<file path="config.mk">
export PLATFORM = ihp-sg13g2
export DESIGN_NAME = vector_lsu
export DESIGN_NICKNAME = d
export VERILOG_FILES = /design/src/rtl/vlsu_pkg.sv /design/src/rtl/vlsu_addr_gen.sv /design/src/rtl/vector_lsu.sv
export SDC_FILE = /design/constraint.sdc
export NUM_CORES = 1
export LEC_CHECK = 0
export BUFFER_PORTS_ARGS = -buffer_cell sg13g2_buf_2
export CAP_MARGIN = 10
export CELL_PAD_IN_SITES_DETAIL_PLACEMENT = 0
export CELL_PAD_IN_SITES_GLOBAL_PLACEMENT = 1
export CORE_ASPECT_RATIO = 1.2
export CORE_UTILIZATION = 29
export DETAILED_ROUTE_END_ITERATION = 10
export GPL_ROUTABILITY_DRIVEN = 0
export PLACE_DENSITY_LB_ADDON = 0.1
export SLEW_MARGIN = 20
export SYNTH_ARGS = -nofsm -noshare
export SYNTH_HDL_FRONTEND = slang
export SYNTH_HIERARCHICAL = 1
export SYNTH_SLANG_ARGS = --single-unit
</file>
<file path="constraint.sdc">
create_clock -name clk -period 3 [get_ports clk]
set_clock_uncertainty 0.15 [all_clocks]
set_input_delay 0.15 -clock clk [delete_from_list [all_inputs] [get_ports clk]]
set_output_delay 0.15 -clock clk [all_outputs]
set_load 0.02 [all_outputs]
</file>
<file path="src/rtl/vlsu_pkg.sv">
// Shared definitions for the vector load/store unit: default geometry and
// the control FSM state encoding.
package vlsu_pkg;

    localparam int XLEN_DEF       = 32;
    localparam int VLEN_DEF       = 128;
    localparam int ELEN_DEF       = 32;
    localparam int NLANES_DEF     = 4;
    localparam int ADDR_WIDTH_DEF = 10;

    typedef enum logic [1:0] {
        IDLE  = 2'd0,
        ISSUE = 2'd1,
        DRAIN = 2'd2,
        RESP  = 2'd3
    } state_e;

endpackage

</file>
<file path="src/rtl/vlsu_addr_gen.sv">
// Per-lane element address and enable generation. The address wraps modulo
// 2^XLEN and only its low ADDR_WIDTH bits reach the memory lane.
module vlsu_addr_gen
    import vlsu_pkg::*;
#(
    parameter int XLEN       = XLEN_DEF,
    parameter int ELEN       = ELEN_DEF,
    parameter int ADDR_WIDTH = ADDR_WIDTH_DEF,
    parameter int VLW        = 3
) (
    input  logic [XLEN-1:0]       base,
    input  logic [XLEN-1:0]       stride,
    input  logic                  strided,
    input  logic [XLEN-1:0]       elem,
    input  logic [VLW-1:0]        vl_eff,
    input  logic                  mask_bit,
    output logic [ADDR_WIDTH-1:0] addr,
    output logic                  enable
);

    logic [XLEN-1:0] step;
    logic [XLEN-1:0] full_addr;

    // Unit-stride steps by one element's byte size; strided uses the signed stride.
    assign step      = strided ? stride : XLEN'(ELEN / 8);
    assign full_addr = base + elem * step;
    assign addr      = full_addr[ADDR_WIDTH-1:0];
    assign enable    = (elem < XLEN'(vl_eff)) && mask_bit;

endmodule

</file>
<file path="src/rtl/vector_lsu.sv">
// Vector load/store unit: accepts one vector request, issues it to NLANES
// memory lanes over ceil(vl_eff/NLANES) beats, gathers load data, and
// holds a single response until it is consumed.
module vector_lsu
    import vlsu_pkg::*;
#(
    parameter int  XLEN       = XLEN_DEF,
    parameter int  VLEN       = VLEN_DEF,
    parameter int  ELEN       = ELEN_DEF,
    parameter int  NLANES     = NLANES_DEF,
    parameter int  ADDR_WIDTH = ADDR_WIDTH_DEF,
    localparam int NELEM      = VLEN / ELEN,
    localparam int VLW        = $clog2(NELEM) + 1
) (
    input  logic                         clk,
    input  logic                         rst_n,
    input  logic                         req_valid,
    output logic                         req_ready,
    input  logic                         req_store,
    input  logic                         req_strided,
    input  logic [XLEN-1:0]              req_base,
    input  logic [XLEN-1:0]              req_stride,
    input  logic [VLW-1:0]               req_vl,
    input  logic [NELEM-1:0]             req_mask,
    input  logic [VLEN-1:0]              req_wdata,
    output logic [NLANES-1:0]            mem_re,
    output logic [NLANES-1:0]            mem_we,
    output logic [NLANES*ADDR_WIDTH-1:0] mem_addr,
    output logic [NLANES*ELEN-1:0]       mem_wdata,
    input  logic [NLANES*ELEN-1:0]       mem_rdata,
    output logic                         rsp_valid,
    input  logic                         rsp_ready,
    output logic [VLEN-1:0]              rsp_rdata,
    output logic                         busy
);

    localparam int MW = (NELEM > 1) ? $clog2(NELEM) : 1;

    state_e             state, state_nxt;
    logic [VLW-1:0]     beat;
    logic [VLW-1:0]     nbeats;
    logic [VLW-1:0]     vl_in;
    logic               accept;

    // Latched request payload.
    logic               store_q;
    logic               strided_q;
    logic [XLEN-1:0]    base_q;
    logic [XLEN-1:0]    stride_q;
    logic [VLW-1:0]     vl_eff;
    logic [NELEM-1:0]   mask_q;
    logic [VLEN-1:0]    wdata_q;

    // Lane enables and the one-cycle-delayed read tracking for capture.
    logic [NLANES-1:0]  lane_en;
    logic [NLANES-1:0]  rd_en_q;
    logic [VLW-1:0]     rd_beat_q;

    assign accept    = req_valid && req_ready;
    assign vl_in     = (req_vl > VLW'(NELEM)) ? VLW'(NELEM) : req_vl;
    assign nbeats    = VLW'((int'(vl_eff) + NLANES - 1) / NLANES);

    assign req_ready = (state == IDLE);
    assign busy      = (state != IDLE);
    assign rsp_valid = (state == RESP);
    assign mem_re    = (state == ISSUE && !store_q) ? lane_en : '0;
    assign mem_we    = (state == ISSUE &&  store_q) ? lane_en : '0;

    // Per-lane element index, mask lookup, address and store data.
    for (genvar l = 0; l < NLANES; l++) begin : g_lane
        logic [XLEN-1:0] elem;
        logic [MW-1:0]   eidx;
        logic            in_range;
        logic            mask_bit;

        assign elem     = XLEN'(beat) * XLEN'(NLANES) + XLEN'(l);
        assign eidx     = elem[MW-1:0];
        assign in_range = (elem < XLEN'(NELEM));
        assign mask_bit = in_range ? mask_q[eidx] : 1'b0;

        vlsu_addr_gen #(
            .XLEN       (XLEN),
            .ELEN       (ELEN),
            .ADDR_WIDTH (ADDR_WIDTH),
            .VLW        (VLW)
        ) u_addr_gen (
            .base     (base_q),
            .stride   (stride_q),
            .strided  (strided_q),
            .elem     (elem),
            .vl_eff   (vl_eff),
            .mask_bit (mask_bit),
            .addr     (mem_addr[l*ADDR_WIDTH +: ADDR_WIDTH]),
            .enable   (lane_en[l])
        );

        assign mem_wdata[l*ELEN +: ELEN] = in_range ? wdata_q[eidx*ELEN +: ELEN] : '0;
    end

    // Next-state logic for the request/issue/drain/response sequence.
    always_comb begin
        // NOTE: default first so every path assigns state_nxt and no latch is inferred.
        state_nxt = state;
        case (state)
            IDLE:    if (req_valid) state_nxt = (vl_in == '0) ? DRAIN : ISSUE;
            ISSUE:   if (beat == nbeats - 1'b1) state_nxt = DRAIN;
            DRAIN:   state_nxt = RESP;
            RESP:    if (rsp_ready) state_nxt = IDLE;
            default: state_nxt = IDLE;
        endcase
    end

    // Control state, beat counter and read-capture pipeline.
    always_ff @(posedge clk or negedge rst_n) begin
        if (!rst_n) begin
            state     <= IDLE;
            beat      <= '0;
            rd_en_q   <= '0;
            rd_beat_q <= '0;
        end else begin
            // NOTE: non-blocking so every register samples pre-edge values of the others.
            state     <= state_nxt;
            rd_en_q   <= mem_re;
            rd_beat_q <= beat;
            if (accept) begin
                beat <= '0;
            end else if (state == ISSUE) begin
                beat <= beat + 1'b1;
            end
        end
    end

    // Request payload capture on handshake.
    always_ff @(posedge clk) begin
        // NOTE: payload is only read after an accept loads it, so it needs no reset.
        if (accept) begin
            store_q   <= req_store;
            strided_q <= req_strided;
            base_q    <= req_base;
            stride_q  <= req_stride;
            vl_eff    <= vl_in;
            mask_q    <= req_mask;
            wdata_q   <= req_wdata;
        end
    end

    // Load result assembly: cleared on accept, filled the cycle after each beat.
    always_ff @(posedge clk or negedge rst_n) begin
        if (!rst_n) begin
            rsp_rdata <= '0;
        end else if (accept) begin
            rsp_rdata <= '0;
        end else begin
            for (int l = 0; l < NLANES; l++) begin
                if (rd_en_q[l]) begin
                    rsp_rdata[(int'(rd_beat_q) * NLANES + l) * ELEN +: ELEN] <= mem_rdata[l*ELEN +: ELEN];
                end
            end
        end
    end

endmodule
</file>
==> summary.txt, run 1 <==
Placement
  – IO buf count: 595
  – Pre-CTS WS: 0.0171 ns
  – Placed cells: 4059
  – DP Area: 50800 um2
  – DP HPWL: 108000 um

Timing
  – Max frequency: 333 MHz
  – Hold slack: 0.116 ns
  – RSZ-0062 raised after global routing: true
  – Final Setup Violations: 1
  – Final WS setup: -0.000931 ns
  – Max Slew Vio Count: 0
  – Slew headroom: 0.729
  – Hold Vio Cnt, Final: 0
  – Fin crit share: 1.00
  – Min Tclk post-route: 3.00 ns
  – Worst Tran Pin Value: 0.680 ns
  – Pins over their fanout limit: 0

Clock network
  – CTS tree: done
  – Clock Path Buffers: 3
  – Clk Latency, worst-skew pair: 0.29 ns
  – CTS clk-pin slew, worst paths: 0.03 ns
  – Root Buffer: buf_16
  – # H-tree levels: 3
  – CTS Sinks: 297
  – TritonCTS Buffers: 47

Floorplan
  – # rows: 111
  – Die X: 387 um
  – Die ar.: 177000 um2
  – Tapcell count: 0
  – IO Count: 640
  – Core area: 148000 um2
  – Initial Utilization: 0.292
  – Chip Height: 458 um

Outcome
  – Failing checks: setup timing
  – Status: finished, violations left

Setup path
  – Kind of critical path: reg2out
  – Cell Chain, Critical Path: buf_8 -> buf_8 -> nand3_1 -> or2_1 -> a21o_1 -> and2_1 -> a221oi_1 -> xnor2_1 -> xnor2_1 -> xor2_1 -> nor3_1 -> nor3_1 -> buf_2 -> mux2_1 -> xnor2_1 -> buf_2
  – Critical Path Fanout Max: 7
  – RR Startpoint: beat[0]
  – Slowest cell on the critical path: xor2_1
  – Worst setup SP type: flop
  – CP Capture Type: output port
  – CP most frequent cell: xnor2_1
  – WP data required: 2.70 ns
  – Crit path DAT: 2.70 ns
  – Critical Path Start: strided_q
  – Register-to-Register Setup Slack: 0.86 ns
  – Max stage delay on crit path: 0.23 ns

Power
  – Net Sw Power: 12.5 mW
  – Clock share of power: 0.121
  – Flop pwr share: 0.260
  – Leak: 5800 nW
  – Pwr dens: 520 nW/um2
  – Logic pwr share: 0.620
  – Max VDD drop: 0.0281 V
  – Sw Share: 0.401
  – Total chip power: 31.1 mW
  – Int Power: 18.6 mW

GRT
  – Remaining Overflow, GRT: 0
  – Vias in the first global route: 25.4k
  – First-pass GRT wire length: 193000 um
  – Tot GR Track Use: 0.0948
  – Largest net degree at the start of global routing: 20
  – Number of antenna violations at the first check in global routing: 1

Cells and area
  – Nets@finish: 4890
  – Fraction of layout cells with a size suffix above 1: 0.190
  – Antenna cells: 0
  – Final Instance Area: 59800 um2
  – Synthesis-to-finish area growth: 38.6%
  – Layout Cells excl Fill: 4560

Yosys
  – Warnings from Yosys: 7
  – Cell count after synthesis: 2985
  – Syn Area/Cell: 14.5 um2
  – Synthesized area: 43200 um2

Route
  – Routed wire length: 133000 um
  – Routed WL per cell: 29.2 um
  – DR vias: 25.0k
  – Antenna viol nets, final: 0
  – Starting DRC count in detailed routing: 1234
  – Drt drc: 0
  – First-pass DRT Iterations: 5
  – DR vias/cell: 5.48

Flow run
  – Max Cap Viol: 0

Min path
  – HP Class: in2async
-- metal layers --
metal	GRT usage	vias to the layer above	routed length, um
Metal1	-	13200	-
Metal2	0.233	11400	72000
Metal3	0.151	333	58100
Metal4	0.00150	2	2940
Metal5	0	-	14
-- sequential cells by signal (all words and copies together) (netlist names) --
register	count
rsp_rdata	128
wdata_q	128
base_q	10
stride_q	10
mask_q	4
rd_en_q	4
beat	3
rd_beat_q	3
vl_eff	3
state	2
store_q	1
strided_q	1
-- worst paths after layout --
path                       depth (start not counted)             end
max                                               16    mem_addr[19]
min                                                2   rsp_rdata[17]
max in group asynchronous                          4  rsp_rdata[119]
max reg2reg                                       10      rd_en_q[3]
min in group clk                                   2   rsp_rdata[86]
min reg2reg                                        2   rsp_rdata[86]
-- critical path, delay by kind of cell, from the launching register on --
kind | cells | cell delay [ns]
compound gates | 2 | 0.36
buf+inv | 4 | 0.44
xor+xnor | 4 | 0.67
simple gates | 5 | 0.55
mux | 1 | 0.17
flops | 1 | 0.22
-- cells in the final DEF (no fill, tap or decap), types with 28 or more instances in the layout --
cell,n
dfrbpq_1,289
and3_1,28
nand4_1,60
o21ai_1,154
or2_1,37
inv_1,58
tiehi,167
mux2_1,185
nand3_1,104
dlygate4sd3_1,291
a22oi_1,60
a21o_1,47
xor2_1,68
a21oi_1,250
nand2_1,519
buf_2,659
buf_1,451
nor3_1,46
nor4_1,28
and2_1,220
buf_16,53
nand2_2,34
nor2_1,91
buf_8,30
nand2b_1,46
xnor2_1,248
tielo,130
nor2b_1,36
-- area by class of cell --
class	instances	area, um2
Timing Repair Buffer	1450	15100
Inverter	58	328
Fill cell	9683	87800
Tie cell	297	2160
Sequential cell	297	14600
Clock buffer	51	2270
Multi-Input combinational cell	2406	25400
Clock inverter	1	5.44
-- power groups by stage --
stage	Clock (mW)	Sequential, mW	Combinational [mW]
final	3.75	8.08	19.3
after global routing	3.96	8.23	21.4
after global placement	0	8.13	17.7
after CTS	3.80	8.11	18.9
after detailed placement	0	8.14	17.7
after floorplan	0	8.18	11.9
-- per-stage QoR --
stage	utilization	TNS, ns
floorplan	-	0
global placement	0.344	0
detailed placement	0.344	0
CTS	0.399	-0.262
global route	0.405	-1.81
finish	0.405	-0.000931
-- timing repair --
item,CTS,global route
setup endpoints to repair,8,40
gates resized for setup,77,87
setup buffers,96,71
hold buffers,291,0
pin swaps,100,115
hold endpoints to repair,288,0
No activity file was read; power rests on OpenSTA's default activity.
==> inputs of run 2 (changes only) <==
--- a/config.mk
+++ b/config.mk
@@ -9,7 +9,7 @@
 export CAP_MARGIN = 10
 export CELL_PAD_IN_SITES_DETAIL_PLACEMENT = 0
 export CELL_PAD_IN_SITES_GLOBAL_PLACEMENT = 1
-export CORE_ASPECT_RATIO = 1.2
+export CORE_ASPECT_RATIO = 0.5
 export CORE_UTILIZATION = 29
 export DETAILED_ROUTE_END_ITERATION = 10
 export GPL_ROUTABILITY_DRIVEN = 0
==> summary.txt, run 2 (synthesis results as in run 1) <==
Power
  – Max VDD drop: 0.0388 V (+38%)
  – Leak: 5750 nW (-0.84%)
  – Pwr dens: 521 nW/um2 (+0.26%)
  – Flop pwr share: 0.261 (about the same)
  – Sw Share: 0.403 (+0.00209)
  – Net Sw Power: 12.5 mW (+0.62%)
  – Logic pwr share: 0.618 (-0.002)
  – Clock share of power: 0.121 (about the same)
  – Int Power: 18.6 mW (-0.26%)

Clock network
  – CTS clk-pin slew, worst paths: 0.02 ns (about the same)
  – TritonCTS Buffers: 47 (unchanged)
  – Clock Path Buffers: 3 (unchanged)
  – CTS tree: done
  – CTS Sinks: 297 (unchanged)
  – Root Buffer: buf_16
  – Clk Latency, worst-skew pair: 0.30 ns (about the same)
  – # H-tree levels: 3 (unchanged)

Cells and area
  – Fraction of layout cells with a size suffix above 1: 0.189 (-0.000782)
  – Largest regs: rsp_rdata: 128 flops, wdata_q: 128 flops
  – Final Instance Area: 59700 um2 (-0.17%)
  – Filler cells: 9452 (-2.4%)
  – Synthesis-to-finish area growth: 38.4%
  – Layout Cells excl Fill: 4563 (+0.066%)
  – Most frequent cells in the layout: 666 x buf_2, 525 x nand2_1, 452 x buf_1
  – Nets@finish: 4894 (+0.082%)
  – Fin util: 0.408 (+0.00287)
  – Antenna cells: 0 (unchanged)
  – Most common cell after layout, fill and taps aside: buf_2

Floorplan
  – IO Count: 640 (unchanged)
  – Tapcell count: 0 (unchanged)
  – Chip Height: 308 um (-33%)
  – Initial Utilization: 0.295 (+0.00256)
  – Die ar.: 179000 um2 (+0.86%)
  – # rows: 71 (-36%)
  – Core area: 146000 um2 (-0.87%)
  – Die X: 581 um (+50%)

Timing
  – Max frequency: 330 MHz (-0.99%)
  – Min Tclk post-route: 3.03 ns (+0.0300 ns)
  – Slew headroom: 0.827 (+0.0982)
  – RSZ-0062 raised after global routing: true
  – Max Slew Vio Count: 0 (unchanged)
  – Hold Vio Cnt, Final: 0 (unchanged)
  – Fin crit share: 1.01 (+0.0100)
  – Pins over their fanout limit: 0 (unchanged)
  – Worst Tran Pin Value: 0.434 ns (-0.246 ns)
  – Final WS setup: -0.0310 ns (-0.0300 ns)
  – Final Setup Violations: 3 (+2)
  – Hold slack: 0.122 ns (+0.00636 ns)

GRT
  – Remaining Overflow, GRT: 0 (unchanged)
  – Tot GR Track Use: 0.0905 (-0.00432)
  – First-pass GRT wire length: 189000 um (-2.3%)
  – Number of antenna violations at the first check in global routing: 0 (-1)
  – Vias in the first global route: 25.7k (+1.0%)
  – Largest net degree at the start of global routing: 20 (unchanged)

Setup path
  – Worst setup SP type: flop
  – Kind of critical path: reg2out
  – CP most frequent cell: buf_1
  – Cell Chain, Critical Path: buf_8 -> buf_16 -> buf_2 -> nand3_1 -> a21o_1 -> and4_1 -> buf_1 -> o21ai_1 -> buf_1 -> buf_1 -> buf_1 -> buf_1 -> buf_1 -> buf_1 -> buf_1 -> nand2_1 -> a21oi_1 -> o21ai_1 -> nand2b_1 -> a21oi_1 -> or3_1 -> xnor2_1 -> buf_2
  – Crit path DAT: 2.73 ns (+0.03 ns)
  – WP data required: 2.70 ns (about the same)
  – Slowest cell on the critical path: dfrbpq_2
  – Crit path buffers/inverters: 12 (+8)
  – Critical path's top delay family: buffers and inverters
  – Critical Path Fanout Max: 8 (+1)
  – CP Capture Type: output port
  – Max stage delay on crit path: 0.23 ns (about the same)

Route
  – Antenna viol nets, final: 0 (unchanged)
  – Routed WL per cell: 28.2 um (-3.4%)
  – DR vias/cell: 5.47 (-0.20%)
  – Routed wire length: 129000 um (-3.3%)
  – Routed Metal3 length: 55100 um (-5.1%)
  – Drt drc: 0 (unchanged)
  – Starting DRC count in detailed routing: 1161 (-5.9%)
  – Metal4 wire length: 3080 um (+4.7%)
  – DR vias: 25.0k (-0.14%)
  – Wl on Metal2: 70500 um (-2.1%)
  – First-pass DRT Iterations: 5 (unchanged)

Placement
  – Placed cells: 4072 (+0.32%)
  – IO buf count: 595 (unchanged)
  – DP HPWL: 102000 um (-5.1%)
  – Pre-CTS WS: -0.0339 ns (-0.0510 ns)
  – DP Area: 51000 um2 (+0.33%)

Flow run
  – Max Cap Viol: 0 (unchanged)

Outcome
  – Status: finished, violations left
  – Failing checks: setup timing

Min path
  – HP Class: in2async
-- run 2: cell types whose count changed in the layout (fill, tap and decap cells not counted), moves of 3 or more --
cell	change
buf_8	-6
mux2_1	+3
nand2_2	-6
nor2_1	+5
nor2_2	-5
buf_2	+7
nand2_1	+6
nor3_2	+3
mux2_2	-3
nor3_1	-3
-- run 2: power groups by stage --
stage | sequential, mW | clock [mW] | combinational, mW
2_1_floorplan | 8.18 | 0 | 11.9
3_3_place_gp | 8.17 | 0 | 17.6
4_1_cts | 8.17 | 3.84 | 19.0
3_5_place_dp | 8.19 | 0 | 17.8
5_1_grt | 8.29 | 4.00 | 21.2
6_report | 8.13 | 3.76 | 19.2
-- run 2: metal layers --
metal / part of all wire / GRT usage / vias to the layer above
Metal2: 0.55 / 0.224 / 11400
Metal4: 0.024 / 0.00236 / 0
Metal1: - / - / 13200
Metal3: 0.43 / 0.143 / 369
Metal5: 0 / 0 / -
-- run 2: cell type report --
class,count,area [um2],share of cell area
clock buffer,50,2270,0.0380
clock inverter,1,5.44,0.0000911
inverter,58,332,0.00556
multi-input combinational,2406,25400,0.425
sequential,297,14600,0.244
tie,297,2160,0.0361
timing repair buffer,1454,15000,0.251
-- run 2: worst paths after layout --
kind	start	endpoint	slack, ns	cells past startpoint
worst min register to register	rsp_rdata[78]	rsp_rdata[78]	0.14	2
max in group asynchronous	rst_n	rsp_rdata[26]	1.91	4
min in group clk	rsp_rdata[78]	rsp_rdata[78]	0.14	2
worst max register to register	beat[0]	rd_en_q[0]	0.80	11
worst max-delay path	strided_q	mem_addr[25]	-0.03	23
worst min-delay path	rst_n	rsp_rdata[71]	0.12	2
-- run 2: through the flow --
| stage | TNS [ns] | power [mW] |
|---|---|---|
| after floorplan | 0 | 20.0 |
| final | -0.0550 | 31.1 |
| after global routing | -2.65 | 33.5 |
| after CTS | -0.676 | 31.1 |
| after detailed placement | -0.0460 | 25.9 |
| after global placement | 0 | 25.8 |
-- run 2: repair_timing --
item / 4_1_cts / 5_1_grt
resized for setup: 95 / 34
hold buffers: 291 / 0
setup buffers: 114 / 40
pin swaps: 117 / 79
setup endpoints to repair: 14 / 16
endpoints found under the hold margin: 289 / 0
==> inputs of run 3 (changes only) <==
--- a/config.mk
+++ b/config.mk
@@ -7,9 +7,10 @@
 export LEC_CHECK = 0
 export BUFFER_PORTS_ARGS = -buffer_cell sg13g2_buf_2
 export CAP_MARGIN = 10
-export CELL_PAD_IN_SITES_DETAIL_PLACEMENT = 0
+export CELL_PAD_IN_SITES_DETAIL_PLACEMENT = 1
 export CELL_PAD_IN_SITES_GLOBAL_PLACEMENT = 1
 export CORE_ASPECT_RATIO = 0.5
+export CORE_MARGIN = 24
 export CORE_UTILIZATION = 29
 export DETAILED_ROUTE_END_ITERATION = 10
 export GPL_ROUTABILITY_DRIVEN = 0
==> summary.txt, run 3 (synthesis results as in run 1) <==
Cells and area
  – Synthesis-to-finish area growth: 41.0%
  – Largest regs: rsp_rdata: 128 flops, wdata_q: 128 flops
  – Most common cell after layout, fill and taps aside: buf_2
  – Layout Cells excl Fill: 4663 (+2.2%)
  – Antenna cells: 0 (unchanged)
  – Fraction of layout cells with a size suffix above 1: 0.198 (+0.00903)
  – Most frequent cells in the layout: 686 x buf_2, 514 x nand2_1, 513 x buf_1
  – Nets@finish: 4994 (+2.0%)

Setup path
  – Slowest cell on the critical path: dfrbpq_2
  – Crit path DAT: 2.73 ns (about the same)
  – Kind of critical path: reg2out
  – Crit path buffers/inverters: 5 (-7)
  – Worst setup SP type: flop
  – Cell Chain, Critical Path: buf_8 -> buf_8 -> nand3_1 -> buf_2 -> or2_1 -> a21o_1 -> nand4_1 -> buf_1 -> mux2_1 -> xnor2_1 -> xnor2_1 -> a21oi_1 -> a21o_1 -> mux2_1 -> nor3_2 -> mux2_1 -> xnor2_1 -> buf_2
  – WP data required: 2.70 ns (about the same)
  – Max stage delay on crit path: 0.22 ns (about the same)
  – CP Capture Type: output port
  – Critical Path Fanout Max: 7 (-1)
  – Critical path's top delay family: buffers and inverters

Timing
  – RSZ-0062 raised after global routing: true
  – Slew headroom: 0.819 (-0.00803)
  – Hold Vio Cnt, Final: 0 (unchanged)
  – Fin crit share: 1.01 (about the same)
  – Pins over their fanout limit: 0 (unchanged)
  – Min Tclk post-route: 3.03 ns (+0.00234 ns)
  – Final TNS setup: -0.0502 ns (+0.00480 ns)
  – Final WS setup: -0.0333 ns (-0.00234 ns)
  – Worst Tran Pin Value: 0.454 ns (+0.0201 ns)
  – Hold slack: 0.144 ns (+0.0219 ns)
  – Max Slew Vio Count: 0 (unchanged)
  – Max frequency: 330 MHz (about the same)
  – Final Setup Violations: 3 (unchanged)

Floorplan
  – Core area: 146000 um2 (unchanged)
  – Initial Utilization: 0.295 (unchanged)
  – # rows: 71 (unchanged)
  – Chip Height: 321 um (+4.2%)
  – Tapcell count: 0 (unchanged)
  – IO Count: 640 (unchanged)
  – Die X: 594 um (+2.2%)
  – Die ar.: 190000 um2 (+6.6%)

Route
  – First-pass DRT Iterations: 5 (unchanged)
  – DR vias: 25.5k (+2.4%)
  – Metal4 wire length: 1970 um (-36%)
  – Routed WL per cell: 30.1 um (+6.9%)
  – Antenna viol nets, final: 0 (unchanged)
  – Wl on Metal2: 81000 um (+15%)
  – DR vias/cell: 5.48 (+0.16%)
  – Routed wire length: 141000 um (+9.2%)
  – Starting DRC count in detailed routing: 1201 (+3.4%)
  – Routed Metal3 length: 57500 um (+4.4%)
  – Drt drc: 0 (unchanged)

Clock network
  – CTS tree: done
  – CTS clk-pin slew, worst paths: 0.03 ns (about the same)
  – Clock Path Buffers: 3 (unchanged)
  – TritonCTS Buffers: 47 (unchanged)
  – Clk Latency, worst-skew pair: 0.30 ns (about the same)
  – CTS Sinks: 297 (unchanged)
  – Root Buffer: buf_16
  – # H-tree levels: 3 (unchanged)

GRT
  – Largest net degree at the start of global routing: 20 (unchanged)
  – Remaining Overflow, GRT: 0 (unchanged)
  – First-pass GRT wire length: 205000 um (+8.5%)
  – Tot GR Track Use: 0.0922 (+0.00171)
  – Vias in the first global route: 27.1k (+5.3%)
  – Number of antenna violations at the first check in global routing: 0 (unchanged)

Power
  – Pwr dens: 529 nW/um2 (+1.6%)
  – Flop pwr share: 0.253 (-0.008)
  – Leak: 5310 nW (-7.7%)
  – Net Sw Power: 13.1 mW (+4.6%)
  – Sw Share: 0.407 (+0.00390)
  – Int Power: 19.1 mW (+2.9%)
  – Logic pwr share: 0.630 (+0.012)
  – Clock share of power: 0.117 (-0.004)
  – Max VDD drop: 0.0236 V (-39%)
  – Total chip power: 32.2 mW (+3.6%)

Outcome
  – Failing checks: setup timing
  – Status: finished, violations left

Flow run
  – Max Cap Viol: 0 (unchanged)

Min path
  – HP Class: reg2reg

Placement
  – Placed cells: 4068 (-0.098%)
  – IO buf count: 595 (unchanged)
  – DP HPWL: 110000 um (+7.4%)
==> run 3: changes by cell type in the layout (fill, tap and decap cells not counted), moves of 5 or more <==
cell,previous run,this run
nor2b_2,2,7
buf_2,666,686
nor2_2,17,22
buf_1,452,513
buf_8,24,35
nand2_1,525,514
buf_4,19,24
nand2_2,28,39
nor2b_1,37,32
nor2_1,96,91
==> run 3: timing repair <==
action / CTS / global route
setup endpoints to repair: 12 / 26
gates resized for setup: 104 / 110
hold buffers: 292 / 0
hold endpoints to repair: 293 / 0
pin swaps: 95 / 164
setup buffers: 154 / 116
==> run 3: final cells by class <==
class | count | area (um2)
Multi-Input combinational cell | 2406 | 25500
Inverter | 58 | 328
Clock inverter | 1 | 5.44
Clock buffer | 50 | 2270
Tie cell | 297 | 2160
Sequential cell | 297 | 14600
Timing Repair Buffer | 1554 | 16100
Fill cell | 10600 | 85400
==> run 3: power by group through the flow <==
stage | Combinational (mW) | Sequential [mW] | Clock (mW)
floorplan | 11.9 | 8.18 | 0
global placement | 17.9 | 8.18 | 0
detailed placement | 18.1 | 8.22 | 0
CTS | 19.6 | 8.19 | 3.86
global route | 22.3 | 8.32 | 4.03
finish | 20.3 | 8.16 | 3.79
==> run 3: stage by stage <==
| step | utilization | cell area [um2] | setup slack, ns |
|---|---|---|---|
| floorplan | - | 45300 | 0.327 |
| detailed placement | 0.348 | 51000 | -0.0112 |
| global route | 0.416 | 60900 | -0.367 |
| finish | 0.416 | 60900 | -0.0333 |
| CTS | 0.407 | 59500 | -0.156 |
| global placement | 0.348 | 51000 | 0.00999 |
==> run 3: routing by layer <==
metal | vias up | track usage | share of wire
Metal1 | 13400 | - | -
Metal2 | 11800 | 0.239 | 0.58
Metal3 | 286 | 0.139 | 0.41
Metal5 | - | 0 | 0
Metal4 | 0 | 0.000524 | 0.014
==> run 3: tightest hold or removal path, cell delays in order, from the launching register on <==
cell	delay (ns)
dfrbpq_1	0.17
nand2_1	0.03
a21oi_1	0.05
==> run 3: path summary, 6_finish.rpt <==
check                        startpoint       endpoint  slack [ns]  depth (start not counted)
max                           strided_q   mem_addr[29]       -0.03                         18
min                        rsp_rdata[1]   rsp_rdata[1]        0.14                          2
max reg2reg                     beat[0]     rd_en_q[2]        0.79                         11
min reg2reg                rsp_rdata[1]   rsp_rdata[1]        0.14                          2
max in group asynchronous         rst_n  rsp_rdata[49]        1.44                          6
min in group asynchronous         rst_n     rd_en_q[3]        0.43                          3
